$ cat src/rtl/hash_msg_sender_if.sv
// Signal bundle between the hash message sender and its upstream byte source,
// the hash core, and the downstream digest consumer.
interface hash_msg_sender_if #(
  parameter int LEN_W = 64
);
  logic             start;
  logic [LEN_W-1:0] msg_len;
  logic             s_valid;
  logic [7:0]       s_data;
  logic             s_ready;
  logic             M_valid;
  logic [7:0]       message;
  logic [LEN_W-1:0] counter;
  logic [31:0]      digest_in;
  logic             hash_ready;
  logic             d_valid;
  logic [31:0]      d_data;
  logic             d_ready;
  logic             busy;
  logic             timeout_err;

  modport master (
    input  start, msg_len, s_valid, s_data, digest_in, hash_ready, d_ready,
    output s_ready, M_valid, message, counter, d_valid, d_data, busy, timeout_err
  );

  modport slave (
    output start, msg_len, s_valid, s_data, digest_in, hash_ready, d_ready,
    input  s_ready, M_valid, message, counter, d_valid, d_data, busy, timeout_err
  );
endinterface

$ cat src/rtl/hash_msg_sender.sv
// Feeds a length-prefixed byte stream to the hash core one byte at a time and
// hands the resulting 32-bit digest downstream on a valid/ready port.
module hash_msg_sender #(
  parameter int LEN_W   = 64,
  parameter int TIMEOUT = 1024
) (
  input  logic               clk,
  input  logic               rst,
  hash_msg_sender_if.master  bus
);

  localparam int WAIT_W = $clog2(TIMEOUT + 1);

  typedef enum logic [2:0] {
    IDLE  = 3'd0,
    FETCH = 3'd1,
    SEND  = 3'd2,
    GAP   = 3'd3,
    WAIT  = 3'd4,
    DONE  = 3'd5
  } state_t;

  state_t            state;
  logic [LEN_W-1:0]  idx;
  logic [WAIT_W-1:0] wcnt;

  always_ff @(posedge clk) begin
    if (rst) begin
      state           <= IDLE;
      idx             <= '0;
      wcnt            <= '0;
      bus.s_ready     <= 1'b0;
      bus.M_valid     <= 1'b0;
      bus.message     <= '0;
      bus.counter     <= '0;
      bus.d_valid     <= 1'b0;
      bus.d_data      <= '0;
      bus.busy        <= 1'b0;
      bus.timeout_err <= 1'b0;
    end else begin
      case (state)
        IDLE: begin
          if (bus.start) begin
            bus.counter     <= bus.msg_len;
            idx             <= '0;
            bus.timeout_err <= 1'b0;
            bus.busy        <= 1'b1;
            // Zero-length message still needs one strobe so the core emits its empty digest
            if (bus.msg_len == '0) begin
              bus.M_valid <= 1'b1;
              state       <= SEND;
            end else begin
              bus.s_ready <= 1'b1;
              state       <= FETCH;
            end
          end
        end

        FETCH: begin
          if (bus.s_valid) begin
            bus.message <= bus.s_data;
            bus.s_ready <= 1'b0;
            bus.M_valid <= 1'b1;
            state       <= SEND;
          end
        end

        SEND: begin
          bus.M_valid <= 1'b0;
          if (bus.counter != '0) idx <= idx + LEN_W'(1);
          state <= GAP;
        end

        // hash_ready from the core lags M_valid by a cycle, so it is not trusted here
        GAP: begin
          wcnt  <= '0;
          state <= WAIT;
        end

        WAIT: begin
          if (bus.hash_ready) begin
            if (idx == bus.counter) begin
              bus.d_data  <= bus.digest_in;
              bus.d_valid <= 1'b1;
              state       <= DONE;
            end else begin
              bus.s_ready <= 1'b1;
              state       <= FETCH;
            end
          end else if (wcnt == WAIT_W'(TIMEOUT - 1)) begin
            bus.timeout_err <= 1'b1;
            bus.d_data      <= '0;
            bus.busy        <= 1'b0;
            state           <= IDLE;
          end else begin
            wcnt <= wcnt + WAIT_W'(1);
          end
        end

        DONE: begin
          if (bus.d_ready) begin
            bus.d_valid <= 1'b0;
            bus.busy    <= 1'b0;
            state       <= IDLE;
          end
        end

        default: state <= IDLE;
      endcase
    end
  end

endmodule

$ cat src/flat_wrapper.sv
// flat-port wrapper written by rule: the top's interface ports become plain ports
module hash_msg_sender_flat 
#(
  parameter int LEN_W   = 64,
  parameter int TIMEOUT = 1024
)
  (clk, rst, bus_start, bus_msg_len, bus_s_valid, bus_s_data, bus_digest_in, bus_hash_ready, bus_d_ready, bus_s_ready, bus_M_valid, bus_message, bus_counter, bus_d_valid, bus_d_data, bus_busy, bus_timeout_err);
  hash_msg_sender_if #(.LEN_W(LEN_W)) bus_i ();
  input  logic clk;
  input  logic rst;
  input wire logic [$bits(bus_i.start)-1:0] bus_start;
  input wire logic [$bits(bus_i.msg_len)-1:0] bus_msg_len;
  input wire logic [$bits(bus_i.s_valid)-1:0] bus_s_valid;
  input wire logic [$bits(bus_i.s_data)-1:0] bus_s_data;
  input wire logic [$bits(bus_i.digest_in)-1:0] bus_digest_in;
  input wire logic [$bits(bus_i.hash_ready)-1:0] bus_hash_ready;
  input wire logic [$bits(bus_i.d_ready)-1:0] bus_d_ready;
  output wire logic [$bits(bus_i.s_ready)-1:0] bus_s_ready;
  output wire logic [$bits(bus_i.M_valid)-1:0] bus_M_valid;
  output wire logic [$bits(bus_i.message)-1:0] bus_message;
  output wire logic [$bits(bus_i.counter)-1:0] bus_counter;
  output wire logic [$bits(bus_i.d_valid)-1:0] bus_d_valid;
  output wire logic [$bits(bus_i.d_data)-1:0] bus_d_data;
  output wire logic [$bits(bus_i.busy)-1:0] bus_busy;
  output wire logic [$bits(bus_i.timeout_err)-1:0] bus_timeout_err;
  assign bus_i.start = bus_start;
  assign bus_i.msg_len = bus_msg_len;
  assign bus_i.s_valid = bus_s_valid;
  assign bus_i.s_data = bus_s_data;
  assign bus_i.digest_in = bus_digest_in;
  assign bus_i.hash_ready = bus_hash_ready;
  assign bus_i.d_ready = bus_d_ready;
  assign bus_s_ready = bus_i.s_ready;
  assign bus_M_valid = bus_i.M_valid;
  assign bus_message = bus_i.message;
  assign bus_counter = bus_i.counter;
  assign bus_d_valid = bus_i.d_valid;
  assign bus_d_data = bus_i.d_data;
  assign bus_busy = bus_i.busy;
  assign bus_timeout_err = bus_i.timeout_err;
  hash_msg_sender #(.LEN_W(LEN_W), .TIMEOUT(TIMEOUT)) u_core (.clk(clk), .rst(rst), .bus(bus_i));
endmodule
$ cat config.mk
export PLATFORM = asap7
export DESIGN_NAME = hash_msg_sender_flat
export DESIGN_NICKNAME = d
export VERILOG_FILES = /design/src/rtl/hash_msg_sender_if.sv /design/src/rtl/hash_msg_sender.sv /design/src/flat_wrapper.sv
export SDC_FILE = /design/constraint.sdc
export NUM_CORES = 1
export LEC_CHECK = 0
export BUFFER_PORTS_ARGS = -buffer_cell BUFx2_ASAP7_75t_R
export CORE_ASPECT_RATIO = 1.4
export CORE_MARGIN = 3
export CORE_UTILIZATION = 57
export CORNER = WC
export CTS_CLUSTER_DIAMETER = 10
export DETAILED_ROUTE_END_ITERATION = 16
export PLACE_DENSITY = 0.88
export SYNTH_ARGS = -nofsm -noshare
export SYNTH_HDL_FRONTEND = slang
export SYNTH_SLANG_ARGS = --single-unit
$ cat constraint.sdc
# times in ps, capacitances in fF
create_clock -name clk -period 751 [get_ports clk]
set_clock_uncertainty 5 [all_clocks]
set_input_delay 187.75 -clock clk [delete_from_list [all_inputs] [get_ports clk]]
set_output_delay 187.75 -clock clk [all_outputs]
set_load 10 [all_outputs]
==> results of run 1 <==
[worst reg2reg max path: stages, from the launching register on]
cell      delay, ps
DFFHQNx1        119
OR5x2           108
OR4x2            89
OR5x1            99
INVx1            22
AND4x2           99
AND3x1           56
OA21x2           32
[cell usage after synthesis, types with 3 or more instances]
master and instances:
XOR2x2 67, NOR3x1 7, BUFx2 150, AOI21x1 22
OR4x2 5, AND3x1 36, AND5x1 9, OR5x2 3
AO21x1 18, OR3x1 64, XNOR2x2 26, AOI22x1 3
NAND2x1 25, INVx1 157, AND2x2 54, NOR2x1 19
OA211x2 83, OAI21x1 27, OR4x1 66, AND4x1 21
DFFHQNx1 187, OR2x2 82, AO32x1 5, OA21x2 89
NAND3x1 3, AO221x1 4, OR5x1 15, BUFx3 3
[layout by cell type (no fill, tap or decap), drive strengths merged, types with 3 or more instances in the layout]
| cell | netlist | routed |
|---|---|---|
| BUF | 156 | 253 |
| DFFHQN | 187 | 187 |
| INV | 157 | 162 |
| OA21 | 89 | 89 |
| OR2 | 84 | 84 |
| OA211 | 83 | 83 |
| OR4 | 71 | 71 |
| XOR2 | 67 | 67 |
| OR3 | 64 | 64 |
| AND2 | 54 | 54 |
| AND3 | 36 | 36 |
| OAI21 | 27 | 27 |
| XNOR2 | 26 | 26 |
| NAND2 | 25 | 25 |
| AOI21 | 22 | 22 |
| AND4 | 22 | 22 |
| NOR2 | 19 | 19 |
| AO21 | 19 | 19 |
| OR5 | 18 | 18 |
| AND5 | 9 | 9 |
| NOR3 | 7 | 7 |
| AO32 | 5 | 5 |
| AO221 | 4 | 4 |
| AOI22 | 3 | 3 |
| NAND3 | 3 | 3 |
[per-stage QoR]
step           util [%]  instances  total power (W)
2_1_floorplan         -       1268        0.0006917
3_3_place_gp      62.00       1483        0.0007383
3_5_place_dp      62.00       1483        0.0007403
4_1_cts           64.30       1514        0.0009376
5_1_grt           64.30       1514        0.0009590
6_report          64.30       1514        0.0009399
[registers in the layout, summed over array words and instances, names as in the netlist, 3 cells and up]
| signal | cells |
|---|---|
| u_core.bus.d_data | 32 |
| u_core.bus.message | 8 |
| u_core.bus.counter | 64 |
| u_core.idx | 64 |
| u_core.wcnt | 11 |
| u_core.state | 3 |
[worst paths after layout]
check | from | endpoint | slack, ps | depth (start not counted)
setup reg to reg | u_core.idx[15] | u_core.idx[54] | 99 | 7
setup / recovery | u_core.idx[15] | u_core.idx[54] | 99 | 7
hold reg to reg | u_core.bus.timeout_err | u_core.bus.timeout_err | 73 | 1
hold / removal | u_core.bus.timeout_err | u_core.bus.timeout_err | 73 | 1
[final cells by class]
class | count | share of cell area, %
inverters | 157 | 4.000
flip-flops and latches | 187 | 31.63
clock buffers | 24 | 2.901
multi-input cells | 768 | 48.64
repair buffers | 229 | 9.751
well taps | 142 | 2.402
clock inverters | 7 | 0.6766
[layer usage]
layer | global-route usage (%) | part of all wire [%] | vias up | wire length (µm)
M1 | - | - | 4442 | -
M4 | 4.609 | 15 | 190 | 623
M3 | 20.36 | 50 | 1025 | 2089
M2 | 16.81 | 29 | 6208 | 1225
M5 | 4.199 | 6.2 | 2 | 259
M6 | 0 | 0 | 0 | 0
M7 | 0 | 0 | - | 0
[cell families (layout without fill, tap and decap cells)]
family,Yosys count,in the layout,synth area share (%)
AOI/OAI and AO/OA,263,263,19.01
xor gates and xnor gates,93,93,9.507
buffers and inverters,313,417,11.79
DFF,187,187,34.76
and+or+nand+nor,412,412,24.93
[power by group through the flow]
stage / clock network, W / logic, W / registers, W
after floorplan: 0 / 0.000368 / 0.000323
after global placement: 0 / 0.000406 / 0.000333
after detailed placement: 0 / 0.000407 / 0.000333
after CTS: 0.000204 / 0.000409 / 0.000325
after global routing: 0.000210 / 0.000422 / 0.000327
final: 0.000203 / 0.000411 / 0.000326
==> flow_summary_export.csv, run 1 <==
group,metric,value,unit
status,run_status,"completed",
floorplanning,initial_utilization,58.51,%
clock_tree,numCtsBuffers,17,
grt,grt_max_degree,122,
yosys,seq_area_frac_synth,34.76,%
power_and_ir_drop,comb_power_share,43.7,%
grt,grt.total_usage,9.459,%
power_and_ir_drop,power_leakage,2279,nW
critical_path,start_kind,"flop",
floorplanning,io_pins,219,
detailed_routing,ant_nets,0,
timing,layout_min_cycle_time,652.4,ps
power_and_ir_drop,p_clk_share,21.6,%
floorplanning,die_x,20.02,µm
place,hpwl,3346,µm
critical_path,cp.buffers_inverters,1,
layout,fillers,1305,
layout,fin_area,172.4,µm²
floorplanning,die_area,513.1,µm²
run,maxCapViolations,0,
layout,seqCellArea,54.53,µm²
floorplanning,core_area,268.1,µm²
timing,rsz0062_at_grt,"no",
clock_tree,cts_hold_buf,0,
power_and_ir_drop,powerDensity,5452,nW/µm²
critical_path,crit_path_end_kind,"flop",
critical_path,critPathMaxFanout,14,
yosys,synthTopCellsByArea,"DFFHQNx1, BUFx2, XOR2x2",
timing,slew_viol_final,0,
layout,antenna_cells,0,
yosys,ys_warn_count,1,
timing,whs,73.26,ps
critical_path,critical_path_required,853,ps
clock_tree,insertion_delay,130,ps
layout,multi_input_area,83.85,µm²
timing,tightest_slew,255.6,ps
detailed_routing,wl_per_cell,2.772,µm
clock_tree,cts.sinks,187,
critical_path,crit_path_top_delay_cell,"DFFHQNx1",
detailed_routing,viasPerCell,7.838,
place,dp_slack,109.2,ps
floorplanning,die_h,25.63,µm
yosys,synth_seq_cells,187,
place,place_congestion,0.6416,
timing,hold_viol,0,
critical_path,max_stage_delay,119,ps
power_and_ir_drop,p_int,0.0005661,W
yosys,synthArstFlopShare,0,%
yosys,synthFlopType,"DFFHQNx1",
yosys,yosysTopAreaCell,"DFFHQNx1",
clock_tree,ctsResizeCount,0,
yosys,syn-cell-area,156.9,µm²
clock_tree,clk_pin_slew,28,ps
layout,drive_above_1_share,49.49,%
place,placed_area,166.2,µm²
clock_tree,h-tree-depth,4,
timing,relSlewSlack,20.12,%
grt,grt_remaining_overflow,0,
layout,fin_nets,1470,
min_path,min_path_type,"flop to flop",
timing,post-route-period-util,86.87,%
power_and_ir_drop,switchingPower,0.0003715,W
grt,grt_pass1_vias,10670,
yosys,syn_avg_cell_area,0.1237,µm²
power_and_ir_drop,seqPwrFrac,34.7,%
critical_path,path_cells,"OR5x2 -> OR4x2 -> OR5x1 -> INVx1 -> AND4x2 -> AND3x1 -> OA21x2",
timing,fin_ws,98.61,ps
clock_tree,cts_tree,"built",
power_and_ir_drop,p_sw_share,39.53,%
yosys,postSynthCellCount,1268,
yosys,synth_top_area_share,34.76,%
clock_tree,ctsRootBufferMaster,"BUFx4",
place,port_buffers,218,
yosys,syn_nets,1378,
detailed_routing,first_pass_iters,4,
power_and_ir_drop,peakVddDrop,2.597,mV
detailed_routing,drc,0,
clock_tree,postCtsSetupBuffers,0,
timing,fmax,1533,MHz
clock_tree,clockBufferDepth,2,
layout,area_growth,9.888,%
yosys,synth_cell_type_count,40,
timing,setup_viol,0,
critical_path,crit_type,"flop to flop",
critical_path,cpLargestDelayFamily,"simple AND/OR/NAND/NOR gates",
detailed_routing,routed_wirelength,4197,µm
timing,finalSetupTns,0,ps
floorplanning,rows,71,
detailed_routing,num_vias,11870,
detailed_routing,first_iter_violations,270,
grt,grt_pass1_wl,6099,µm
critical_path,arrival,755,ps
No activity file was read; power rests on OpenSTA's default activity.
==> run 2: changes to the inputs <==
==> constraint.sdc (replaced) <==
# times in ps, capacitances in fF
create_clock -name clk -period 751 [get_ports clk]
set_clock_uncertainty 5 [all_clocks]
set_input_delay 150.2 -clock clk [delete_from_list [all_inputs] [get_ports clk]]
set_output_delay 150.2 -clock clk [all_outputs]
set_load 10 [all_outputs]
==> flow_summary_export.csv, run 2 (synthesis gave the netlist of run 1 again) <==
group,metric,value,unit
layout,fillers,1268,
floorplanning,core_area,268.1,µm²
timing,hold_viol,0,
detailed_routing,viasPerCell,7.863,
grt,grt_pass1_vias,10800,
layout,fin_nets,1471,
detailed_routing,ant_nets,0,
critical_path,r2r_setup_slack,102,ps
grt,grt_pass1_wl,6142,µm
timing,setup_viol,0,
detailed_routing,first_pass_iters,6,
timing,relSlewSlack,22.49,%
layout,antenna_cells,0,
critical_path,rr_worst_depth,7,
clock_tree,h-tree-depth,4,
clock_tree,numCtsBuffers,17,
run,maxCapViolations,0,
layout,reg_top3,"u_core.bus.counter x64, u_core.idx x64, u_core.bus.d_data x32",
clock_tree,cts.sinks,187,
floorplanning,die_h,25.63,µm
critical_path,critical_path_required,867,ps
critical_path,r2r-start,"u_core.idx[15]",
detailed_routing,wl_per_cell,2.797,µm
critical_path,critical_path.endpoint,"u_core.idx[38]",
power_and_ir_drop,power_leakage,2280,nW
power_and_ir_drop,powerDensity,5419,nW/µm²
timing,rsz0062_at_grt,"no",
floorplanning,io_pins,219,
floorplanning,die_area,513.1,µm²
floorplanning,rows,71,
critical_path,crit_start,"u_core.idx[15]",
grt,grt_remaining_overflow,0,
clock_tree,clk_pin_slew,28,ps
clock_tree,cts_tree,"built",
clock_tree,ctsRootBufferMaster,"BUFx4",
critical_path,start_kind,"flop",
place,port_buffers,218,
timing,tightest_slew,248.0,ps
place,place_congestion,0.6485,
detailed_routing,drc,0,
power_and_ir_drop,seqPwrFrac,34.7,%
place,hpwl,3427,µm
clock_tree,postCtsSetupBuffers,0,
clock_tree,insertion_delay,132,ps
layout,final_common_cell,"BUFx2",
timing,layout_min_cycle_time,648.8,ps
detailed_routing,num_vias,11920,
layout,fin_area,173.1,µm²
critical_path,crit_type,"flop to flop",
layout,layout_common_cells,"BUFx2, DFFHQNx1, INVx1",
detailed_routing,first_iter_violations,303,
power_and_ir_drop,p_sw_share,39.95,%
timing,slew_viol_final,0,
timing,fin_ws,102.2,ps
power_and_ir_drop,finalPower,0.0009383,W
layout,drive_above_1_share,49.56,%
power_and_ir_drop,p_int,0.0005612,W
clock_tree,ctsResizeCount,0,
critical_path,arrival,765,ps
layout,area_growth,10.36,%
place,placed_area,166.4,µm²
grt,grt.total_usage,9.597,%
power_and_ir_drop,peakVddDrop,2.518,mV
timing,fmax,1541,MHz
grt,grt_max_degree,78,
min_path,min_path_type,"primary input to flop",
timing,finalSetupTns,0,ps
detailed_routing,routed_wirelength,4240,µm
power_and_ir_drop,switchingPower,0.0003748,W
critical_path,crit_path_end_kind,"flop",
critical_path,r2r_end,"u_core.idx[38]",
status,run_status,"completed",
power_and_ir_drop,p_clk_share,21.6,%
clock_tree,cts_hold_buf,0,
critical_path,critPathMaxFanout,14,
power_and_ir_drop,comb_power_share,43.7,%
floorplanning,die_x,20.02,µm
timing,post-route-period-util,86.39,%
clock_tree,clockBufferDepth,2,
place,dp_slack,113.8,ps
floorplanning,initial_utilization,58.51,%
## run 2: final cells by class
class,instances,area (µm²),area share [%]
Tap cell,142,4.141,2.392
Clock buffer,22,4.636,2.678
Inverter,157,6.896,3.983
Clock inverter,10,2.129,1.229
Timing Repair Buffer,230,16.96,9.794
Multi-Input combinational cell,768,83.85,48.43
Sequential cell,187,54.53,31.49
## run 2: power groups by stage
stage	logic, W	clock network (W)	registers, W
final	0.000410	0.000202	0.000326
after global routing	0.000422	0.000210	0.000327
after CTS	0.000409	0.000203	0.000325
after detailed placement	0.000407	0	0.000333
after global placement	0.000405	0	0.000333
after floorplan	0.000368	0	0.000323
## run 2: critical path, cell delays in order, from the launching register on
cell      delay (ps)
DFFHQNx1         117
OR5x2            108
OR4x2             89
OR5x1             98
INVx1             21
AND4x2            95
XNOR2x2           69
AND2x2            30
## run 2: layer usage
| metal | wire length, µm | GRT usage, % | up-vias | part of all wire [%] |
|---|---|---|---|---|
| M1 | - | - | 4445 | - |
| M5 | 302 | 4.976 | 0 | 7.1 |
| M7 | 0 | 0 | - | 0 |
| M2 | 1244 | 16.62 | 6295 | 29 |
| M4 | 579 | 4.699 | 216 | 14 |
| M3 | 2114 | 20.49 | 964 | 50 |
| M6 | 0 | 0 | 0 | 0 |
## run 2: worst min-delay path by stage
stage	cells past startpoint	from	slack, ps	endpoint
floorplan	1	u_core.bus.timeout_err	71	u_core.bus.timeout_err
global placement	1	u_core.bus.timeout_err	74	u_core.bus.timeout_err
detailed placement	1	u_core.bus.timeout_err	75	u_core.bus.timeout_err
CTS	2	bus_s_data[4]	60	u_core.bus.message[4]
global route	2	bus_s_data[1]	52	u_core.bus.message[1]
finish	2	bus_s_data[1]	64	u_core.bus.message[1]
## run 2: stage by stage
stage          utilization, %  std cells  hold slack [ps]
2_1_floorplan               -       1268            71.28
3_3_place_gp            62.05       1484            73.95
3_5_place_dp            62.05       1484            75.03
4_1_cts                 64.58       1516            59.59
5_1_grt                 64.58       1516            51.53
6_report                64.58       1516            63.55
==> run 3: changes to the inputs <==
--- a/config.mk
+++ b/config.mk
@@ -5,13 +5,13 @@
 export SDC_FILE = /design/constraint.sdc
 export NUM_CORES = 1
 export LEC_CHECK = 0
-export BUFFER_PORTS_ARGS = -buffer_cell BUFx2_ASAP7_75t_R
 export CORE_ASPECT_RATIO = 1.4
 export CORE_MARGIN = 3
-export CORE_UTILIZATION = 57
+export CORE_UTILIZATION = 64
 export CORNER = WC
 export CTS_CLUSTER_DIAMETER = 10
 export DETAILED_ROUTE_END_ITERATION = 16
+export DONT_BUFFER_PORTS = 1
 export PLACE_DENSITY = 0.88
 export SYNTH_ARGS = -nofsm -noshare
 export SYNTH_HDL_FRONTEND = slang
==> flow_summary_export.csv, run 3 (synthesis gave the netlist of run 1 again) <==
group,metric,value,unit
timing,relSlewSlack,19.09,%
floorplanning,core_area,238.4,µm²
timing,finalSetupTns,0,ps
min_path,hold_path_end,"u_core.wcnt[2]",
clock_tree,h-tree-depth,4,
detailed_routing,drc,0,
floorplanning,rows,67,
clock_tree,clockBufferDepth,2,
layout,fin_area,156.3,µm²
power_and_ir_drop,powerDensity,5678,nW/µm²
critical_path,crit_cells,7,
floorplanning,io_pins,219,
power_and_ir_drop,seqPwrFrac,36.6,%
status,run_status,"completed",
detailed_routing,wl_per_cell,3.106,µm
detailed_routing,first_pass_iters,4,
timing,hold_viol,0,
timing,slew_viol_final,0,
power_and_ir_drop,power_leakage,1975,nW
power_and_ir_drop,switchingPower,0.0003636,W
grt,grt_pass1_vias,9869,
grt,grt_max_degree,122,
timing,fmax,1519,MHz
clock_tree,insertion_delay,130,ps
floorplanning,die_x,19.23,µm
clock_tree,clk_pin_slew,29,ps
critical_path,r2r_setup_slack,93,ps
place,placed_area,150.3,µm²
critical_path,crit_start,"u_core.idx[15]",
clock_tree,ctsResizeCount,0,
critical_path,critical_path_required,852,ps
layout,seqCellArea,54.53,µm²
layout,area_growth,-0.3812,%
place,hpwl,3206,µm
critical_path,arrival,760,ps
critical_path,crit_path_top_delay_cell,"DFFHQNx1",
layout,antenna_cells,0,
critical_path,r2r_end,"u_core.idx[44]",
critical_path,crit_type,"flop to flop",
power_and_ir_drop,peakVddDrop,2.752,mV
critical_path,crit_path_end_kind,"flop",
clock_tree,cts_tree,"built",
place,dp.cells,1260,
timing,setup_viol,0,
min_path,hold_path_depth,2,
critical_path,start_kind,"flop",
layout,multi_input_area,83.85,µm²
timing,layout_min_cycle_time,658.5,ps
power_and_ir_drop,p_int,0.0005218,W
place,port_buffers,0,
detailed_routing,num_vias,10960,
min_path,hold_start,"rst",
layout,drive_above_1_share,40.21,%
clock_tree,ctsRootBufferMaster,"BUFx4",
layout,fin_nets,1256,
power_and_ir_drop,p_sw_share,40.97,%
floorplanning,initial_utilization,65.82,%
power_and_ir_drop,p_clk_share,21.4,%
critical_path,max_stage_delay,118,ps
critical_path,rr_worst_depth,7,
clock_tree,cts.sinks,187,
critical_path,critPathMaxFanout,8,
layout,fillers,1155,
timing,rsz0062_at_grt,"no",
min_path,min_path_type,"primary input to flop",
layout,layout_common_cells,"DFFHQNx1, INVx1, OA21x2",
layout,reg_top3,"u_core.bus.counter x64, u_core.idx x64, u_core.bus.d_data x32",
detailed_routing,viasPerCell,8.477,
clock_tree,numCtsBuffers,17,
timing,post-route-period-util,87.68,%
grt,grt_remaining_overflow,0,
power_and_ir_drop,comb_power_share,42.0,%
grt,grt_pass1_wl,5775,µm
floorplanning,die_h,24.53,µm
power_and_ir_drop,finalPower,0.0008874,W
critical_path,cp.buffers_inverters,0,
grt,grt.total_usage,9.771,%
detailed_routing,ant_nets,0,
critical_path,r2r-start,"u_core.idx[15]",
place,place_congestion,0.6461,
floorplanning,die_area,471.7,µm²
run,maxCapViolations,0,
detailed_routing,routed_wirelength,4016,µm
critical_path,path_cells,"OR5x2 -> OR4x2 -> OR5x1 -> OR4x1 -> OR3x1 -> XOR2x2 -> AND2x2",
layout,final_cells,1293,
timing,tightest_slew,258.9,ps
critical_path,cpLargestDelayFamily,"simple AND/OR/NAND/NOR gates",
layout,final_common_cell,"DFFHQNx1",
timing,whs,25.45,ps
detailed_routing,first_iter_violations,247,
run 3: final cells by class:
| class | count | share of cell area [%] |
|---|---|---|
| Tap cell | 134 | 2.500 |
| Sequential cell | 187 | 34.89 |
| Clock buffer | 21 | 2.622 |
| Multi-Input combinational cell | 768 | 53.65 |
| Inverter | 157 | 4.413 |
| Clock inverter | 11 | 1.157 |
| Timing Repair Buffer | 15 | 0.7650 |
run 3: per-stage QoR:
stage / util [%] / worst slack [ps]
floorplan: - / 135.4
global placement: 63.06 / 116.0
detailed placement: 63.06 / 106.5
CTS: 65.54 / 103.6
global route: 65.57 / 88.78
finish: 65.57 / 92.54
run 3: what timing repair did:
item / CTS / global route
endpoints found under the hold margin: 0 / 6
setup buffers: 0 / 0
hold buffers: 0 / 1
run 3: worst reg2reg max path, stage delays in order, from the launching register on:
cell	delay, ps
DFFHQNx1	118
OR5x2	108
OR4x2	90
OR5x1	99
OR4x1	67
OR3x1	61
XOR2x2	58
AND2x2	28
run 3: how the worst max path moves through the flow:
| stage | slack [ps] | endpoint |
|---|---|---|
| 2_1_floorplan | 135 | u_core.idx[54] |
| 3_3_place_gp | 116 | u_core.idx[44] |
| 3_5_place_dp | 107 | u_core.idx[44] |
| 4_1_cts | 104 | u_core.idx[44] |
| 5_1_grt | 89 | u_core.idx[44] |
| 6_report | 93 | u_core.idx[44] |
run 3: per-layer routing:
| layer | routed length (µm) | up-vias | track usage [%] | part of all wire [%] |
|---|---|---|---|---|
| M1 | - | 4015 | - | - |
| M2 | 1151 | 5815 | 17.64 | 29 |
| M3 | 1931 | 950 | 19.91 | 48 |
| M4 | 643 | 179 | 5.533 | 16 |
| M5 | 290 | 2 | 4.679 | 7.2 |
| M6 | 0 | 0 | 0 | 0 |
| M7 | 0 | - | 0 | 0 |
run 3: power by group through the flow:
stage	combinational, W	clock [W]	sequential, W
CTS	0.000370	0.000190	0.000324
floorplan	0.000368	0	0.000323
detailed placement	0.000369	0	0.000333
finish	0.000372	0.000190	0.000325
global route	0.000383	0.000197	0.000326
global placement	0.000367	0	0.000332
